<file path="config.mk">
export PLATFORM = asap7
export DESIGN_NAME = ar_id_ordering_queue_flat
export DESIGN_NICKNAME = d
export VERILOG_FILES = /design/src/rtl/ar_id_ordering_queue_if.sv /design/src/rtl/ar_id_ordering_queue.sv /design/src/flat_wrapper.sv
export SDC_FILE = /design/constraint.sdc
export NUM_CORES = 1
export LEC_CHECK = 0
export ABC_AREA = 1
export BUFFER_PORTS_ARGS = -buffer_cell BUFx2_ASAP7_75t_R
export CAP_MARGIN = 40
export CORE_AREA = 1 1 23.1 23.3
export CORNER = TC
export CTS_CLUSTER_DIAMETER = 40
export DETAILED_ROUTE_END_ITERATION = 7
export DIE_AREA = 0 0 24.1 24.3
export PLACE_DENSITY = 0.58
export SETUP_SLACK_MARGIN = 10.0
export SLEW_MARGIN = 20
export SYNTH_ARGS = -nofsm -noshare
export SYNTH_HDL_FRONTEND = slang
export SYNTH_SLANG_ARGS = --single-unit
</file>
<file path="constraint.sdc">
# times in ps, capacitances in fF
create_clock -name clk -period 885 [get_ports clk]
set_input_delay 88.5 -clock clk [delete_from_list [all_inputs] [get_ports clk]]
set_output_delay 88.5 -clock clk [all_outputs]
set_load 2 [all_outputs]
</file>
<file path="src/rtl/ar_id_ordering_queue_if.sv">
// ar_if: AR channel bundle with receiver/sender views
interface ar_if #(
   parameter int ID_WIDTH   = 4,
   parameter int ADDR_WIDTH = 32,
   parameter int LEN_WIDTH  = 8,
   parameter int USER_QOS_W = 4
);
   logic                  valid;
   logic                  ready;
   logic [ID_WIDTH-1:0]   id;
   logic [ADDR_WIDTH-1:0] addr;
   logic [LEN_WIDTH-1:0]  len;
   logic [2:0]            size;
   logic [1:0]            burst;
   logic [USER_QOS_W-1:0] qos;
   logic [ID_WIDTH-1:0]   tagid;
   modport receiver (input valid, id, addr, len, size, burst, qos, tagid, output ready);
   modport sender (output valid, id, addr, len, size, burst, qos, tagid, input ready);
endinterface

</file>
<file path="src/rtl/ar_id_ordering_queue.sv">
// ar_id_ordering_queue: in-order AR queue that remaps each head ARID through a unique-ID allocator; optional stat counters under AR_ORDER_STATS_EN
module ar_id_ordering_queue #(
   parameter int ID_WIDTH   = 4,
   parameter int ADDR_WIDTH = 32,
   parameter int LEN_WIDTH  = 8,
   parameter int USER_QOS_W = 4,
   parameter int DEPTH      = 4
) (
   input  logic                         clk,
   input  logic                         rst,
   ar_if.receiver                       ar_in,
   ar_if.sender                         ar_out,
   output logic                         alloc_req,
   input  logic                         alloc_gnt,
   output logic [ID_WIDTH-1:0]          alloc_in_id,
   input  logic [ID_WIDTH-1:0]          unique_id,
   input  logic                         tag_map_full,
   output logic [$clog2(DEPTH+1)-1:0]   occupancy,
   output logic                         q_empty,
   output logic                         q_full,
   output logic [15:0]                  stat_accept_cnt,
   output logic [15:0]                  stat_issue_cnt,
   output logic [15:0]                  stat_stall_cnt
);
   localparam int AW = $clog2(DEPTH);
   localparam int EW = ID_WIDTH + ADDR_WIDTH + LEN_WIDTH + 3 + 2 + USER_QOS_W;

   typedef enum logic [1:0] {H_IDLE, H_ALLOC, H_ISSUE} state_t;

   state_t              state, state_nx;
   logic [AW:0]         wr_ptr, rd_ptr, occ;
   logic [EW-1:0]       mem [DEPTH];
   logic [ID_WIDTH-1:0] head_id, uid_q;
   logic                run, hs_in, hs_out;

   assign occ             = wr_ptr - rd_ptr;
   assign occupancy       = occ;
   assign q_empty         = wr_ptr == rd_ptr;
   assign q_full          = (wr_ptr[AW-1:0] == rd_ptr[AW-1:0]) && (wr_ptr[AW] != rd_ptr[AW]);
   assign ar_in.ready     = run & ~q_full & ~tag_map_full;
   assign hs_in           = ar_in.valid & ar_in.ready;
   assign hs_out          = ar_out.valid & ar_out.ready;
   assign alloc_req       = state == H_ALLOC;
   assign alloc_in_id     = head_id;
   assign ar_out.valid    = state == H_ISSUE;
   assign ar_out.id       = uid_q;
   assign ar_out.tagid    = uid_q;
   assign {head_id, ar_out.addr, ar_out.len, ar_out.size, ar_out.burst, ar_out.qos} = mem[rd_ptr[AW-1:0]];

   // Tail write; tagid is not stored since the allocator supplies the outgoing ID
   always_ff @(posedge clk)
      if (hs_in) mem[wr_ptr[AW-1:0]] <= {ar_in.id, ar_in.addr, ar_in.len, ar_in.size, ar_in.burst, ar_in.qos};

   // Pointers, head state, latched unique ID; run gates ready until the first edge out of reset
   always_ff @(posedge clk or negedge rst)
      if (!rst) begin
         state  <= H_IDLE;
         wr_ptr <= '0;
         rd_ptr <= '0;
         uid_q  <= '0;
         run    <= 1'b0;
      end else begin
         state <= state_nx;
         run   <= 1'b1;
         if (hs_in) wr_ptr <= wr_ptr + 1'b1;
         if (hs_out) rd_ptr <= rd_ptr + 1'b1;
         if (state == H_ALLOC && alloc_gnt) uid_q <= unique_id;
      end

   // Head sequencing: allocate, then issue; after issue re-allocate only if another entry will be waiting
   always_comb begin
      state_nx = state;
      state_nx = state == H_IDLE  ? ((|occ || hs_in) ? H_ALLOC : H_IDLE) :
                 state == H_ALLOC ? (alloc_gnt ? H_ISSUE : H_ALLOC) :
                 hs_out           ? ((|occ[AW:1] || hs_in) ? H_ALLOC : H_IDLE) : H_ISSUE;
   end

`ifdef AR_ORDER_STATS_EN
   // Saturating activity counters
   always_ff @(posedge clk or negedge rst)
      if (!rst) begin
         stat_accept_cnt <= '0;
         stat_issue_cnt  <= '0;
         stat_stall_cnt  <= '0;
      end else begin
         if (hs_in && ~&stat_accept_cnt) stat_accept_cnt <= stat_accept_cnt + 1'b1;
         if (hs_out && ~&stat_issue_cnt) stat_issue_cnt <= stat_issue_cnt + 1'b1;
         if (ar_out.valid && !ar_out.ready && ~&stat_stall_cnt) stat_stall_cnt <= stat_stall_cnt + 1'b1;
      end
`else
   assign stat_accept_cnt = '0;
   assign stat_issue_cnt  = '0;
   assign stat_stall_cnt  = '0;
`endif
endmodule
</file>
<file path="src/flat_wrapper.sv">
// flat-port wrapper written by rule: the top's interface ports become plain ports
module ar_id_ordering_queue_flat 
#(
   parameter int ID_WIDTH   = 4,
   parameter int ADDR_WIDTH = 32,
   parameter int LEN_WIDTH  = 8,
   parameter int USER_QOS_W = 4,
   parameter int DEPTH      = 4
)
  (clk, rst, alloc_req, alloc_gnt, alloc_in_id, unique_id, tag_map_full, occupancy, q_empty, q_full, stat_accept_cnt, stat_issue_cnt, stat_stall_cnt, ar_in_valid, ar_in_id, ar_in_addr, ar_in_len, ar_in_size, ar_in_burst, ar_in_qos, ar_in_tagid, ar_in_ready, ar_out_valid, ar_out_id, ar_out_addr, ar_out_len, ar_out_size, ar_out_burst, ar_out_qos, ar_out_tagid, ar_out_ready);
  ar_if #(.ID_WIDTH(ID_WIDTH), .ADDR_WIDTH(ADDR_WIDTH), .LEN_WIDTH(LEN_WIDTH), .USER_QOS_W(USER_QOS_W)) ar_in_i ();
  ar_if #(.ID_WIDTH(ID_WIDTH), .ADDR_WIDTH(ADDR_WIDTH), .LEN_WIDTH(LEN_WIDTH), .USER_QOS_W(USER_QOS_W)) ar_out_i ();
  input  logic clk;
  input  logic rst;
  output logic alloc_req;
  input  logic alloc_gnt;
  output logic [ID_WIDTH-1:0] alloc_in_id;
  input  logic [ID_WIDTH-1:0] unique_id;
  input  logic tag_map_full;
  output logic [$clog2(DEPTH+1)-1:0] occupancy;
  output logic q_empty;
  output logic q_full;
  output logic [15:0] stat_accept_cnt;
  output logic [15:0] stat_issue_cnt;
  output logic [15:0] stat_stall_cnt;
  input wire logic [$bits(ar_in_i.valid)-1:0] ar_in_valid;
  input wire logic [$bits(ar_in_i.id)-1:0] ar_in_id;
  input wire logic [$bits(ar_in_i.addr)-1:0] ar_in_addr;
  input wire logic [$bits(ar_in_i.len)-1:0] ar_in_len;
  input wire logic [$bits(ar_in_i.size)-1:0] ar_in_size;
  input wire logic [$bits(ar_in_i.burst)-1:0] ar_in_burst;
  input wire logic [$bits(ar_in_i.qos)-1:0] ar_in_qos;
  input wire logic [$bits(ar_in_i.tagid)-1:0] ar_in_tagid;
  output wire logic [$bits(ar_in_i.ready)-1:0] ar_in_ready;
  output wire logic [$bits(ar_out_i.valid)-1:0] ar_out_valid;
  output wire logic [$bits(ar_out_i.id)-1:0] ar_out_id;
  output wire logic [$bits(ar_out_i.addr)-1:0] ar_out_addr;
  output wire logic [$bits(ar_out_i.len)-1:0] ar_out_len;
  output wire logic [$bits(ar_out_i.size)-1:0] ar_out_size;
  output wire logic [$bits(ar_out_i.burst)-1:0] ar_out_burst;
  output wire logic [$bits(ar_out_i.qos)-1:0] ar_out_qos;
  output wire logic [$bits(ar_out_i.tagid)-1:0] ar_out_tagid;
  input wire logic [$bits(ar_out_i.ready)-1:0] ar_out_ready;
  assign ar_in_i.valid = ar_in_valid;
  assign ar_in_i.id = ar_in_id;
  assign ar_in_i.addr = ar_in_addr;
  assign ar_in_i.len = ar_in_len;
  assign ar_in_i.size = ar_in_size;
  assign ar_in_i.burst = ar_in_burst;
  assign ar_in_i.qos = ar_in_qos;
  assign ar_in_i.tagid = ar_in_tagid;
  assign ar_in_ready = ar_in_i.ready;
  assign ar_out_valid = ar_out_i.valid;
  assign ar_out_id = ar_out_i.id;
  assign ar_out_addr = ar_out_i.addr;
  assign ar_out_len = ar_out_i.len;
  assign ar_out_size = ar_out_i.size;
  assign ar_out_burst = ar_out_i.burst;
  assign ar_out_qos = ar_out_i.qos;
  assign ar_out_tagid = ar_out_i.tagid;
  assign ar_out_i.ready = ar_out_ready;
  ar_id_ordering_queue #(.ID_WIDTH(ID_WIDTH), .ADDR_WIDTH(ADDR_WIDTH), .LEN_WIDTH(LEN_WIDTH), .USER_QOS_W(USER_QOS_W), .DEPTH(DEPTH)) u_core (.clk(clk), .rst(rst), .ar_in(ar_in_i), .ar_out(ar_out_i), .alloc_req(alloc_req), .alloc_gnt(alloc_gnt), .alloc_in_id(alloc_in_id), .unique_id(unique_id), .tag_map_full(tag_map_full), .occupancy(occupancy), .q_empty(q_empty), .q_full(q_full), .stat_accept_cnt(stat_accept_cnt), .stat_issue_cnt(stat_issue_cnt), .stat_stall_cnt(stat_stall_cnt));
endmodule
</file>
### After elaboration in Yosys (flattened, before gate mapping)

Memory sizes are Yosys's and may differ from the RTL's.
Cells that the tools add are included.
Widths: inputs -> output; s select.

| operators by class | value |
|---|---|
| add/subtract/negate cells | 3 |
| equality and inequality tests | 5 |
| mux-type cells | 8 |
| bitwise gates (word level) | 6 |
| reductions and logical operators | 7 |

Operators with widths:

| operator | number |
|---|---|
| $mux 2 | 4 |
| $add 3x1->3 const B | 2 |
| $and 1x1->1 | 4 |
| $mux 1 | 4 |
| $eq 3x3->1 | 1 |
| $reduce_or 3->1 | 1 |
| $sub 3x3->3 | 1 |
| $eq 2x1->1 const B | 1 |
| $eq 2x2->1 | 1 |
| $eq 2x2->1 const B | 1 |
| $logic_and 1x1->1 | 2 |
| $logic_not 2->1 | 1 |
| $logic_or 1x1->1 | 2 |
| $not 1->1 | 2 |
| $reduce_or 2->1 | 1 |
| $ne 1x1->1 | 1 |

| storage, ports and cells | value |
|---|---|
| register bits | 13 |
| RAM bits | 212 |
| input bits | 67 |
| output and inout bits | 117 |
| memories | 1 |

Memory list:

| name | depth | bits a word | rd ports | clocked after memory_dff | write ports | line | source |
|---|---|---|---|---|---|---|---|
| u_core.mem | 4 | 53 | 1 | 0 | 1 | ar_id_ordering_queue.sv:32 | `logic [EW-1:0] mem [DEPTH];` |

### Depth between registers and ports, before layout

Gate-level depths: netlist of the first run.

| logic depth | value |
|---|---|
| word-level depth | 11 |
| gate-level depth with buffers | 9 |

### Least setup slack after synthesis of the first run

Ideal clock, no wire load.

| path | value |
|---|---|
| path type | register -> output |
| start | reg u_core.rd_ptr[1] |
| end | out occupancy[1] |
| arrival | 233.0 ps |
| data required time | 796.5 ps |
| setup slack | 563.5 ps |
| cell stages (with the launch flop) | 5 |
| cell sequence | DFFASRHQNx1 -> BUFx2 -> INVx1 -> BUFx2 -> FAx1 |

| between the ends | value |
|---|---|
| longest elaborated chain between the ends | 1 |

RTL lines:

| element | line | source |
|---|---|---|
| start, declared | ar_id_ordering_queue.sv:31 | `logic [AW:0] wr_ptr, rd_ptr, occ;` |
| start signal, assigned | ar_id_ordering_queue.sv:66 | `if (hs_out) rd_ptr <= rd_ptr + 1'b1;` |
| $sub 3x3->3 | ar_id_ordering_queue.sv:36 | `assign occ = wr_ptr - rd_ptr;` |
| end, declared | flat_wrapper.sv:20 | `output logic [$clog2(DEPTH+1)-1:0] occupancy;` |

Every way passes these cells.

### Worst setup path in the final report of the first run

| path | value |
|---|---|
| start | reg u_core.rd_ptr[0] |
| end | out alloc_in_id[3] |

| between the ends | value |
|---|---|
| longest elaborated chain between the ends | 1 |

RTL lines:

| element | line | source |
|---|---|---|
| $mem_v2 4x53 | n/a |  |
| end, declared | flat_wrapper.sv:17 | `output logic [ID_WIDTH-1:0] alloc_in_id;` |

Every way passes these cells.

==> results of run 1 <==
routing by layer:
| layer | up-vias | share of wire (%) |
|---|---|---|
| M1 | 4794 | - |
| M2 | 6995 | 42 |
| M3 | 560 | 48 |
| M4 | 113 | 7.1 |
| M5 | 0 | 2.9 |
| M6 | 0 | 0 |
| M7 | - | 0 |
synthesized netlist by cell type (2+ instances only):
library cell / number
AO221x1_ASAP7_75t_R: 53
INVx1_ASAP7_75t_R: 231
AND3x1_ASAP7_75t_R: 2
AOI21x1_ASAP7_75t_R: 55
NAND3x1_ASAP7_75t_R: 212
DFFHQNx1_ASAP7_75t_R: 212
XNOR2x2_ASAP7_75t_R: 5
BUFx3_ASAP7_75t_R: 25
AO21x1_ASAP7_75t_R: 58
OAI21x1_ASAP7_75t_R: 215
BUFx12f_ASAP7_75t_R: 9
NAND2x1_ASAP7_75t_R: 216
BUFx4f_ASAP7_75t_R: 6
BUFx2_ASAP7_75t_R: 183
AND2x2_ASAP7_75t_R: 3
DFFASRHQNx1_ASAP7_75t_R: 13
NOR2x1_ASAP7_75t_R: 20
BUFx6f_ASAP7_75t_R: 2
XOR2x2_ASAP7_75t_R: 5
through the flow:
step	power (mW)	util [%]	instance area (um^2)	worst slack, ps
2_1_floorplan	1.426	-	200.1	563.5
3_3_place_gp	1.574	40.55	197.8	330.6
3_5_place_dp	1.612	41.07	200.3	328.9
4_1_cts	1.847	42.27	206.2	237.4
5_1_grt	1.905	42.27	206.2	219.3
6_report	1.830	42.27	206.2	242.4
cells in the final DEF (no fill, tap or decap), types with 3 or more instances in the layout:
cell,instances
INVx1_ASAP7_75t_R,225
NAND2x1_ASAP7_75t_R,216
OAI21x1_ASAP7_75t_R,215
NAND3x1_ASAP7_75t_R,212
DFFHQNx1_ASAP7_75t_R,212
BUFx2_ASAP7_75t_R,133
AO21x1_ASAP7_75t_R,58
AOI21x1_ASAP7_75t_R,55
AO221x1_ASAP7_75t_R,53
TIELOx1_ASAP7_75t_R,48
NOR2x1_ASAP7_75t_R,20
BUFx16f_ASAP7_75t_R,19
TIEHIx1_ASAP7_75t_R,14
DFFASRHQNx1_ASAP7_75t_R,13
INVx3_ASAP7_75t_R,7
BUFx6f_ASAP7_75t_R,7
BUFx3_ASAP7_75t_R,6
XOR2x2_ASAP7_75t_R,5
XNOR2x2_ASAP7_75t_R,5
AND2x2_ASAP7_75t_R,3
BUFx8_ASAP7_75t_R,3
BUFx10_ASAP7_75t_R,3
cell families (layout without fill, tap and decap cells):
kind of cell / Yosys count / after routing / share of synthesized area, %
AOI/OAI and AO/OA: 383 / 383 / 22.55
xor gates and xnor gates: 10 / 10 / 0.8120
adders and majority gates: 1 / 1 / 0.1034
buffers and inverters: 457 / 411 / 14.73
DFF: 225 / 225 / 33.80
other: 2 / 62 / 0.04429
and+or+nand+nor: 454 / 454 / 27.96
power by group through the flow:
stage                     Clock [mW]  Combinational [mW]  Sequential, mW
after global placement             0               0.944           0.630
after floorplan                    0               0.812           0.615
final                          0.239               0.972           0.618
after detailed placement           0               0.981           0.631
after global routing           0.251                1.03           0.626
after CTS                      0.243               0.984           0.620
registers in the layout, summed over array words and instances, names as in the netlist:
register          flops
u_core.wr_ptr         3
u_core.state          2
u_core.rd_ptr         3
u_core.mem          212
u_core.ar_out.id      4
u_core.run            1
worst paths after layout:
kind                                                    from                         endpoint  cells after the start  slack [ps]
worst max-delay path            u_core.rd_ptr[0]$_DFFE_PN0P_                   alloc_in_id[3]                      5         242
worst min-delay path                                     rst        u_core.state[1]$_DFF_PN0_                      1           6
worst max register to register  u_core.rd_ptr[0]$_DFFE_PN0P_      u_core.mem[0][52]$_DFFE_PP_                      7         324
worst min register to register   u_core.mem[2][46]$_DFFE_PP_      u_core.mem[2][46]$_DFFE_PP_                      3          61
max in group asynchronous                                rst     u_core.rd_ptr[2]$_DFFE_PN0P_                      1         857
min in group clk                                unique_id[3]  u_core.ar_out.id[3]$_DFFE_PN0P_                      2          26
layout make-up:
type / instances / area [um^2] / share of cell area (%)
tie cells: 62 / 2.712 / 1.315
inverters: 231 / 10.26 / 4.978
clock buffers: 20 / 5.045 / 2.447
well taps: 164 / 4.782 / 2.319
multi-input cells: 848 / 101.6 / 49.26
clock inverters: 6 / 0.8165 / 0.3960
flip-flops and latches: 225 / 66.75 / 32.37
repair buffers: 154 / 14.24 / 6.909
critical path, stage by stage, from the launching register on:
cell                     delay, ps
DFFASRHQNx1_ASAP7_75t_R        148
BUFx6f_ASAP7_75t_R              65
NOR2x1_ASAP7_75t_R              97
BUFx3_ASAP7_75t_R               73
AO221x1_ASAP7_75t_R             49
BUFx2_ASAP7_75t_R               26
==> results.md, run 1 <==
Routing:
- The routed design uses 2009 um of M3 wire.
- After detailed routing, the average wire length per cell comes to 2.451 um.
- For this run, design rule violations remaining after detail routing come to 0.
- Summed over all layers, the routed wires come to 4192 um.
- The count of nets left with antenna violations once routing finished came out at 0.
- The detailed-route via count is 12460.
- The sum of routed wire segments on M2 is 1760 um.
- The pre-antenna-repair detailed-routing pass consisted of 6 iterations.
- After detailed routing, the M4 layer carries 298 um of wire.
- For this block, the initial DRC count from the detailed router was 234.
- In the routed layout, each cell is associated on average with a via count of 7.288.

Floorplan:
- The die is 24.10 um wide.
- The floorplan has 82 rows.
- The total area inside the core boundary comes to 487.8 um^2.
- The starting utilization of the core area is 40.49%.
- The height of the die is 24.30 um.
- The floorplan step defined a die boundary enclosing 585.6 um^2.
- For this design the top-level I/O count stands at 184.

CTS:
- The count of hold buffers inserted by post-cts repair is 0.
- Counting along the longest clock path gives a buffer depth of 3.
- The TritonCTS clock tree is done.
- The clock transition at the registers of the reported paths is 16 ps.
- The count of buffers added by post-CTS timing repair for setup is 0.
- The number of clock buffers added by TritonCTS is 15.
- The H-tree depth is 1.
- Clock tree synthesis selected as its root buffer the cell BUFx8_ASAP7_75t_R.
- In this run, post-CTS repair resized a total of 0 instances.
- The later pin in the worst-skew pair is clocked with a latency of 85 ps.
- The number of sinks on the clock net is 225.

STA:
- Setup repair after global routing left no endpoint under its margin.
- The share of the clock period used by the worst path after layout is 72.61%.
- The top achievable clock speed is 1.556 GHz.
- Measured against its own limit, the worst slew margin works out to 16.55%.
- Counting I/O delays and the setup requirement, the final critical path takes 642.6 ps.
- The sum of negative setup slack is 0 ps.
- The number of slew-limit violations in the final report is 0.
- At the pin with the least slew margin, the transition time is 267.1 ps.
- Across the routed clock network, the largest skew measured is 8.002 ps.
- The final hold violation count is 0.
- Hold is met by 5.778 ps.
- The final-report setup violation count is 0.

Synthesis:
- In this run the cell area of the synthesized design comes to 197.5 um^2.
- Of all cell types, the one taking the most synthesized area is DFFHQNx1_ASAP7_75t_R.
- Counting flops with an async set or reset pin after synthesis yields a share of 5.778%.
- The top cell type by area accounts for 31.30% of the synthesized area.
- Synthesis produced 1532 cells.
- The register area share after synthesis is 33.80%.
- Counting distinct cell types in the post-synthesis netlist gives 26.
- Synthesis inferred 225 register bits.
- In the synthesized netlist the dominant register cell turns out to be DFFHQNx1_ASAP7_75t_R.
- The post-synthesis area per instance is 0.1289 um^2.
- For this run, the number of Yosys warnings is 1.
- Ranked by total cell area, the synthesized netlist is headed by DFFHQNx1_ASAP7_75t_R (31%), NAND3x1_ASAP7_75t_R (17%), OAI21x1_ASAP7_75t_R (13%).

Power:
- The net switching power figure is 0.8095 mW.
- The areal power density over the cells is 8873 nW/um^2.
- In this run switching power makes up 44.24% of total power.
- The sequential fraction of design power is 33.8%.
- VDD sags by at most 4.117 mV.
- In this run, the combinational gates consume 53.1% of the power.
- For this design the static power due to leakage is 147.7 nW.
- Cell internal power was estimated by the tool at 1.020 mW.
- Of the total power, the clock network draws 13.1%.

Cells and area:
- Cells with a size suffix above 1 make up 13.00% of the layout.
- After the flow finishes, the layout carries non-filler instances totaling 1710.
- Relative to the synthesized area, the layout overhead comes to 4.399%.
- Counting the fill cells in the layout gives 2541.
- The repair_antennas step left the layout with diodes totalling 0.
- The net count of the finished layout is 1605.

Setup path:
- At the worst endpoint, the required time is 797 ps.
- The nature of the critical path endpoint is an output port.
- The worst setup path is of the reg -> out kind.
- At the worst endpoint, the arrival time is 554 ps.
- STA classifies the critical path startpoint as a register.
- Along the worst path, the maximum fanout reaches 38.

Global routing:
- The wire length of the first global-routing pass is 6378 um.
- In this run the most used layer during global routing was M2.
- For this run, global-route usage on M2 was measured as 20.62%.
- The number of global-route vias before repair came to 11590.
- Global routing used 8.548% of the available tracks.
- For this run, global-route usage on M3 was measured as 17.34%.
- The M4 capacity usage during global routing is 1.704%.
- The largest net degree at the start of global routing is 136.
- The final global-route overflow total is 0.

Placement:
- The count of buffers from port buffering is 131.
- The HPWL after detailed placement is 2508 um.
- The congestion estimate from routability-driven global placement came to 0.5132.
- The number of cells in the design after placement is 1684.

Hold path:
- In this run the worst hold path is classified as in -> async.

Job:
- The tool flagged a number of max-cap violations equal to 0.

Outcome:
- The flow ran to the end, and the final reports show no timing, DRC or antenna violations.
No activity file was read; power rests on OpenSTA's default activity.
==> inputs of run 2 (changes only) <==
clock period = 663 ps   (was 885 ps; I/O delays follow)
==> run 2 against run 1 <==
  * Critical path depth rose by 1
  * Worst hold slack improved by 0.34 ps
  * Sequential power increased by 33%
  * Die area unchanged
  * Count of clock-buffer cells in the layout up 1
  * Non-clock buffer count increased by 9
  * Sequential share of layout area shrank 0.089 points
  * Utilization increased by 0.12 points
  * Cell area up 0.28%
  * Global-route usage barely moved
  * Register-to-register slack got worse by 150 ps
  * Clock skew up 0.76 ps
  * Largest power group unchanged
==> results.md, run 2 (synthesis results as in run 1) <==
Outcome:
- The run finished with clean final reports.

STA:
- The sum of negative setup slack came to 0 ps (unchanged).
- The time the final worst path needs with I/O delays and setup is 518.8 ps.
- The final hold violation count is 0 (unchanged).
- Setup repair after global routing left no endpoint under its margin.
- The share of the clock period used by the worst path after layout is 78.24%.
- The slack of the critical path is 144.2 ps (-98.12 ps).
- The worst max-slew margin expressed relative to the limit is 21.94% (+5.4 points).
- The number of slew-limit violations in the final report is 0 (unchanged).
- The top achievable clock speed is 1.928 GHz.
- The final-report setup violation count is 0 (unchanged).
- The actual transition at the worst max-transition pin is 249.8 ps (-17.25 ps).
- The setup clock skew after layout came to 8.759 ps (+0.7565 ps).

Power:
- The leakage component of the power was 148.2 nW (+0.32%).
- The areal power density over the cells is 11820 nW/um^2 (+33%).
- The worst supply voltage drop on vdd is 5.288 mV (+28%).

CTS:
- The number of CTS-inserted buffers is 15 (unchanged).
- The maximum clock path buffer count is 3 (unchanged).
- The clock latency reported for the late side of the worst-skew pair is 84 ps (-2 ps).
- The clock tree root driver cell is BUFx8_ASAP7_75t_R.
- The count of hold buffers inserted by post-cts repair was 3 (+3).
- The TritonCTS clock tree is done.
- The number of sinks on the clock net is 225 (unchanged).
- The H-tree depth is 1 (unchanged).
- The post-cts resize count was 0 (unchanged).
- The clock transition at the registers of the reported paths is 18 ps (+2 ps).
- The count of buffers added by post-CTS timing repair for setup is 0 (unchanged).

Cells and area:
- The register area is 66.75 um^2 (unchanged).
- The number of filler cells placed in the layout is 2480 (-2.4%).
- The share of final-layout standard cells stronger than drive strength 1 is 13.39% (+0.39 points).
- Leaving out fill and tap cells, the most frequent cells in the layout are INVx1_ASAP7_75t_R (225), NAND2x1_ASAP7_75t_R (216), OAI21x1_ASAP7_75t_R (215), NAND3x1_ASAP7_75t_R (212), DFFHQNx1_ASAP7_75t_R (212).
- The multi-input logic area came to 101.6 um^2 (unchanged).
- The post-synthesis to final-layout area growth is 4.688%.
- The number of diodes came to 0 (unchanged).
- The number of flip-flops in the largest register came to 212 (unchanged).
- The final net count is 1614 (+0.56%).
- The leading cell type in the layout, fill and taps excluded is INVx1_ASAP7_75t_R.
- The final design area excluding fillers is 206.8 um^2 (+0.28%).

Routing:
- The mean number of vias per cell is 7.281 (about the same).
- The number of search-and-repair iterations in the first detailed-routing pass was 4 (-2).
- The count of nets left with antenna violations after detail routing is 0 (unchanged).
- The detailed router's first-iteration violation count is 242 (+3.4%).
- The average detailed-routed wire length per instance was 2.441 um (-0.41%).
- The total length of routed wires is 4192 um (unchanged).
- The detailed-route via count came to 12500 (+0.32%).
- The number of remaining DRC errors is 0 (unchanged).

Global routing:
- The wire length of the first global-routing pass is 6405 um (+0.42%).
- The number of global-route vias before repair is 11730 (+1.2%).
- The largest net degree at the start of global routing came to 120 (-12%).
- The final global-route overflow total is 0 (unchanged).
- The combined global-route utilization of all metal layers is 8.528% (-0.020 points).

Floorplan:
- The total core area came to 487.8 um^2 (unchanged).
- The number of I/O pins is 184 (unchanged).
- The number of placement rows came to 82 (unchanged).
- The die footprint came to 585.6 um^2 (unchanged).
- The die outline width was 24.10 um (unchanged).
- The starting utilization of the core area is 40.49% (unchanged).
- The height of the die is 24.30 um (unchanged).

Setup path:
- The critical path buffer and inverter count was 4 (+1).
- The required time at the worst-slack endpoint is 597 ps (-200 ps).
- The family with the most delay on the worst path is buffers and inverters.
- The register-to-register setup slack is 169 ps (-155 ps).
- The maximum fanout encountered on the critical timing path is 40 (+5.3%).
- The worst setup path startpoint is u_core.rd_ptr[0]$_DFFE_PN0P_.
- STA classifies the critical path startpoint as a register.
- The depth of the most critical reg-to-reg path is 10 (+3).
- The arrival time of data at the critical path endpoint is 452 ps (-102 ps).
- In this run the critical register-to-register path is launched from u_core.rd_ptr[0]$_DFFE_PN0P_.
- The delay of the slowest critical-path stage came to 70 ps (-78 ps).
- The critical path depth in cells is 6 (+1).
- The worst setup path is captured at an output port.
- In this run the critical register-to-register path is captured at u_core.mem[1][42]$_DFFE_PP_.
- The cell at the slowest stage of the critical path is DFFASRHQNx1_ASAP7_75t_R.
- The critical path in this run is classified as reg -> out.
- The signal on the critical path passes through BUFx3 -> BUFx16f -> NOR2x1 -> BUFx6f -> AO221x1 -> BUFx2.

Placement:
- The setup slack at placement is 203.2 ps (-125.7 ps).
- The HPWL after detailed placement is 2472 um (-1.5%).
- The count of buffers from port buffering is 131 (unchanged).
- The cell area after placement was 199.7 um^2 (-0.32%).
- The global placement routability congestion is 0.5154 (+0.43%).

Hold path:
- The class of the tightest hold or removal check is in -> reg.
- In this run the most critical hold path is launched from unique_id[0].
- The worst hold path stage count is 2.
- The worst hold path terminates at u_core.ar_out.id[0]$_DFFE_PN0P_.

Job:
- The max-cap check violation count was 0 (unchanged).
-- run 2: cell types whose count changed in the layout (fill, tap and decap cells not counted) --
cell                      delta
BUFx8_ASAP7_75t_R            +1
BUFx24_ASAP7_75t_R           +1
BUFx10_ASAP7_75t_R           +3
INVx4_ASAP7_75t_R            +1
CKINVDCx5p33_ASAP7_75t_R     -1
BUFx16f_ASAP7_75t_R          -2
BUFx2_ASAP7_75t_R            +3
INVx8_ASAP7_75t_R            -1
BUFx3_ASAP7_75t_R            +4
INVx5_ASAP7_75t_R            -2
-- run 2: worst max path at each step --
stage,slack (ps),endpoint
after floorplan,342,u_core.wr_ptr[2]$_DFFE_PN0P_
after global placement,203,ar_out_addr[31]
after detailed placement,203,ar_out_addr[5]
after CTS,111,alloc_in_id[1]
after global routing,125,alloc_in_id[1]
final,144,alloc_in_id[1]
-- run 2: area by class of cell --
class | count | share of cell area [%]
repair buffers | 163 | 7.298
well taps | 164 | 2.313
clock inverters | 3 | 0.1128
clock buffers | 21 | 2.588
multi-input cells | 848 | 49.13
inverters | 231 | 4.964
tie cells | 62 | 1.312
flip-flops and latches | 225 | 32.28
-- run 2: metal layers --
layer,wire [um],up-vias,track usage [%]
M1,-,4810,-
M2,1744,7015,20.50
M3,1997,571,17.38
M4,312,106,1.718
M5,138,0,1.804
M6,0,0,0
M7,0,-,0
-- run 2: per-stage QoR --
| step | hold WS, ps | power [mW] | std cells | util (%) |
|---|---|---|---|---|
| after floorplan | 45.14 | 1.904 | 1592 | - |
| after global placement | 60.69 | 2.107 | 1681 | 40.62 |
| after detailed placement | 60.97 | 2.147 | 1686 | 40.94 |
| after CTS | 0.6183 | 2.460 | 1713 | 42.13 |
| after global routing | 1.912 | 2.546 | 1717 | 42.39 |
| final | 6.114 | 2.443 | 1717 | 42.39 |
-- run 2: power breakdown --
| part | internal (mW) | leakage [nW] | total (mW) | switching [mW] |
|---|---|---|---|---|
| logic | 0.473 | 89.0 | 1.31 | 0.835 |
| clock network | 0.170 | 8.48 | 0.317 | 0.147 |
| registers | 0.729 | 50.7 | 0.819 | 0.0892 |
==> inputs of run 3 (changes only) <==
ABC_AREA = 0   (was 1)
CORE_AREA = 1 1 20.9 21.1   (was 1 1 23.1 23.3)
DIE_AREA = 0 0 21.9 22.1   (was 0 0 24.1 24.3)
PLACE_DENSITY = 0.61   (was 0.58)
clock period = 435 ps   (was 663 ps; I/O delays follow)
==> run 3 against run 2 <==
  * Synthesized cell count down 12%
  * Global-route usage up 0.19 points
  * Via count down 4.0%
  * Critical path type unchanged
  * Critical endpoint is now q_full
  * Largest cell class unchanged
==> results.md, run 3 <==
Setup path:
- The endpoint identified for the worst register-to-register timing path is u_core.mem[0][28]$_DFFE_PP_.
- The register-to-register setup slack was 69 ps (-100 ps).
- The worst setup path startpoint is u_core.rd_ptr[1]$_DFFE_PN0P_.
- The nature of the critical path endpoint is an output port.
- The kind of start point of the critical path is a register.
- The depth of the most critical reg-to-reg path is 7 (-3).
- The signal on the critical path passes through BUFx3 -> XNOR2x1 -> AND3x4 -> BUFx12f -> BUFx2.
- The required time at the worst-slack endpoint is 392 ps (-205 ps).
- The source of the worst register-to-register timing path is u_core.rd_ptr[1]$_DFFE_PN0P_.
- The arrival time of data at the critical path endpoint is 376 ps (-76 ps).
- The delay of the slowest critical-path stage was 81 ps (+11 ps).
- The critical path buffer and inverter count is 3 (-1).
- The critical path is of the reg -> out type.
- The maximum fanout encountered on the critical timing path is 87 (+120%).
- In this design, the largest share of critical-path delay is due to buffers and inverters.
- The cell at the slowest stage of the critical path is DFFASRHQNx1_ASAP7_75t_R.

Routing:
- The total length of routed wires is 3686 um (-12%).
- The detailed router's first-iteration violation count is 258 (+6.6%).
- The detailed-route via count is 12000 (-4.0%).
- The count of nets left with antenna violations after detail routing is 0 (unchanged).
- The number of remaining DRC errors is 0 (unchanged).
- The mean number of vias per cell is 6.928 (-4.8%).
- The number of search-and-repair iterations in the first detailed-routing pass is 4 (unchanged).
- The average detailed-routed wire length per instance came to 2.128 um (-13%).

Cells and area:
- The final design area excluding fillers is 184.7 um^2 (-11%).
- The utilization after layout came to 46.51% (+4.1 points).
- The post-synthesis to final-layout area growth is 15.89%.
- The leading cell type in the layout, fill and taps excluded is BUFx2_ASAP7_75t_R.
- The number of cells in the finished layout apart from fillers was 1732 (+0.87%).
- The share of final-layout standard cells stronger than drive strength 1 is 39.65% (+26 points).
- The final net count is 1630 (+0.99%).
- The number of diodes is 0 (unchanged).
- The multi-input logic area came to 71.08 um^2 (-30%).
- The number of filler cells placed in the layout is 2082 (-16%).
- The register area is 66.75 um^2 (unchanged).
- The top cell types in the final layout, fill and taps aside, are BUFx2_ASAP7_75t_R (257), INVx1_ASAP7_75t_R (226), OR3x1_ASAP7_75t_R (215), OA21x2_ASAP7_75t_R (212), DFFHQNx1_ASAP7_75t_R (212).
- The number of flip-flops in the largest register is 212 (unchanged).

Global routing:
- The largest net degree at the start of global routing was 113 (-5.8%).
- The most congested layer reported by global routing is M2.
- The M2 usage in global routing was 21.27% (+0.76 points).
- The M4 capacity usage during global routing is 2.274% (+0.56 points).
- The combined global-route utilization of all metal layers is 8.716% (+0.19 points).
- The M3 usage in global routing is 16.82% (-0.56 points).
- The final global-route overflow total is 0 (unchanged).
- The wire length of the first global-routing pass is 5462 um (-15%).
- The number of global-route vias before repair came to 10780 (-8.1%).

Hold path:
- The startpoint of the most critical hold path is ar_in_addr[26].
- The path class of the tightest hold or removal check is in -> reg.
- For hold timing, the worst endpoint is u_core.mem[0][43]$_DFFE_PP_.
- The worst hold path stage count came to 4 (+2).

CTS:
- The clock transition at the registers of the reported paths came to 15 ps (-3 ps).
- The clock tree root driver cell is BUFx4_ASAP7_75t_R.
- The maximum clock path buffer count was 3 (unchanged).
- The TritonCTS clock tree is done.
- The H-tree depth was 1 (unchanged).
- The clock latency reported for the late side of the worst-skew pair is 101 ps (+17 ps).
- The number of sinks on the clock net is 225 (unchanged).
- The number of CTS-inserted buffers was 29 (+14).

Synthesis:
- The library cell with the highest instance count after synthesis is INVx1_ASAP7_75t_R.
- Ranked by total cell area, the synthesized netlist is headed by DFFHQNx1_ASAP7_75t_R (39%), OA21x2_ASAP7_75t_R (14%), OR3x1_ASAP7_75t_R (12%).
- The register area share after synthesis is 41.89% (+8.1 points).
- The main flop type after synthesis is DFFHQNx1_ASAP7_75t_R.
- The number of warnings issued by yosys is 1 (unchanged).
- The share of async-settable or async-resettable flops after synthesis came to 5.778% (unchanged).
- The number of distinct library cells after synthesis is 31 (+19%).
- The number of instances in the synthesized netlist is 1348 (-12%).
- The post-synthesis area per instance was 0.1182 um^2 (-8.3%).
- The total standard cell area after synthesis was 159.3 um^2 (-19%).
- The commonest cells after synthesis are INVx1_ASAP7_75t_R (227), OR3x1_ASAP7_75t_R (215), DFFHQNx1_ASAP7_75t_R (212), OA21x2_ASAP7_75t_R (212), BUFx2_ASAP7_75t_R (127).
- The top-area cell type share of the netlist area is 38.80% (+7.5 points).
- DFFHQNx1_ASAP7_75t_R takes more of the synthesized area than any other cell.
- The number of storage elements in the synthesis netlist is 225 (unchanged).

STA:
- The slack of the critical path came to 15.18 ps (-129.1 ps).
- The number of slew-limit violations in the final report is 0 (unchanged).
- The setup clock skew after layout is 7.355 ps (-1.404 ps).
- The top achievable clock speed is 2.382 GHz.
- The actual transition at the worst max-transition pin is 186.7 ps (-63.13 ps).
- The final-report setup violation count came to 0 (unchanged).
- Setup repair after global routing could not meet its margin everywhere.
- The sum of negative setup slack was 0 ps (unchanged).
- The share of the clock period used by the worst path after layout is 96.51%.
- The final hold violation count is 0 (unchanged).
- After layout, the minimum clock period comes to 419.8 ps.
- The worst max-slew margin expressed relative to the limit is 41.67% (+20 points).

Floorplan:
- The height of the die is 22.10 um (-9.1%).
- The number of I/O pins is 184 (unchanged).
- The die outline width was 21.90 um (-9.1%).
- The die footprint was 484.0 um^2 (-17%).
- The number of placement rows is 74 (-9.8%).
- The total core area is 397.0 um^2 (-19%).
- The starting utilization of the core area is 40.13% (-0.36 points).

Power:
- The net switching power figure is 1.336 mW (+25%).
- The part of the power in the clock network was 13.5% (+0.5 points).
- The sequential fraction of design power is 36.2% (+2.7 points).
- The areal power density over the cells is 20750 nW/um^2 (+76%).
- The worst supply voltage drop on vdd is 5.718 mV (+8.1%).
- The proportion of total power due to net switching was 34.85% (-9.0 points).
- The total internal power is 2.497 mW (+82%).
- The logic gate share of total power came to 50.3% (-3.2 points).
- The leakage component of the power is 153.3 nW (+3.5%).

Placement:
- The number of cells in the design after placement is 1549 (-8.1%).
- The HPWL after detailed placement was 1962 um (-21%).
- The cell area after placement is 166.2 um^2 (-17%).
- The count of buffers from port buffering is 131 (unchanged).
- The global placement routability congestion is 0.5254 (+1.9%).
- The setup slack at placement came to 112.9 ps (-90.27 ps).

Job:
- The max-cap check violation count is 0 (unchanged).

Outcome:
- The run finished with clean final reports.
[run 3: changes by cell type after synthesis, sizes merged, moves of 52 or more]
cell / change
AO21: +54
AO221: -52
AOI21: -54
BUF: -69
NAND2: -163
NAND3: -212
OA21: +211
OA211: +53
OAI21: -214
OR3: +215
[run 3: cells by family (layout without fill, tap and decap cells)]
family | after synthesis | after routing | synth area share [%]
compound gates | 381 | 381 | 23.94
xor+xnor | 10 | 10 | 1.016
fa+ha+maj | 1 | 1 | 0.1281
buf+inv | 384 | 560 | 13.74
flops | 225 | 225 | 41.89
other cells | 2 | 62 | 0.05490
simple gates | 345 | 345 | 19.23
[run 3: how the worst max path moves through the flow]
stage / to / slack [ps] / depth (start not counted)
after detailed placement: u_core.wr_ptr[0]$_DFFE_PN0P_ / 113 / 5
after CTS: ar_out_addr[12] / 9 / 5
after global placement: u_core.mem[1][24]$_DFFE_PP_ / 111 / 5
after floorplan: u_core.state[0]$_DFF_PN0_ / 82 / 9
after global routing: ar_out_addr[16] / 6 / 5
final: q_full / 15 / 5
[run 3: repair_timing]
action                     in CTS  in global routing
setup endpoints to repair       2                 40
cloned                          0                  3
resized for setup               2                 13
pin swaps                       0                  5
hold buffers                   82                 32
setup buffers                   0                 12
hold endpoints to repair      232                105
[run 3: power groups by stage]
stage	logic (mW)	clock network, mW	registers [mW]
4_1_cts	1.85	0.526	1.38
3_3_place_gp	1.81	0	1.41
6_report	1.93	0.519	1.39
3_5_place_dp	1.81	0	1.41
5_1_grt	2.03	0.547	1.41
2_1_floorplan	1.55	0	1.39
[run 3: area by class of cell]
class | instances | area share (%)
Inverter | 227 | 5.392
Tap cell | 148 | 2.337
Multi-Input combinational cell | 737 | 38.49
Clock inverter | 5 | 0.1974
Clock buffer | 48 | 3.687
Timing Repair Buffer | 280 | 12.28
Sequential cell | 225 | 36.14
Tie cell | 62 | 1.469
[run 3: worst register-to-register path, stage by stage, from the launching register on]
cell	delay (ps)
DFFASRHQNx1_ASAP7_75t_R	81
BUFx3_ASAP7_75t_R	34
XNOR2x1_ASAP7_75t_R	27
AND3x4_ASAP7_75t_R	37
BUFx3_ASAP7_75t_R	32
BUFx10_ASAP7_75t_R	41
OR3x1_ASAP7_75t_R	86
OA21x2_ASAP7_75t_R	19
[run 3: metal layers]
layer / wire, um / vias up
M4: 339 / 129
M7: 0 / -
M5: 123 / 0
M6: 0 / 0
M1: - / 4710
M3: 1668 / 662
M2: 1553 / 6499
[run 3: stage by stage]
step	hold WS, ps	total power [mW]
after floorplan	22.34	2.940
final	7.781	3.833
after CTS	0.05278	3.762
after global routing	0.01527	3.980
after detailed placement	50.43	3.220
after global placement	50.11	3.215
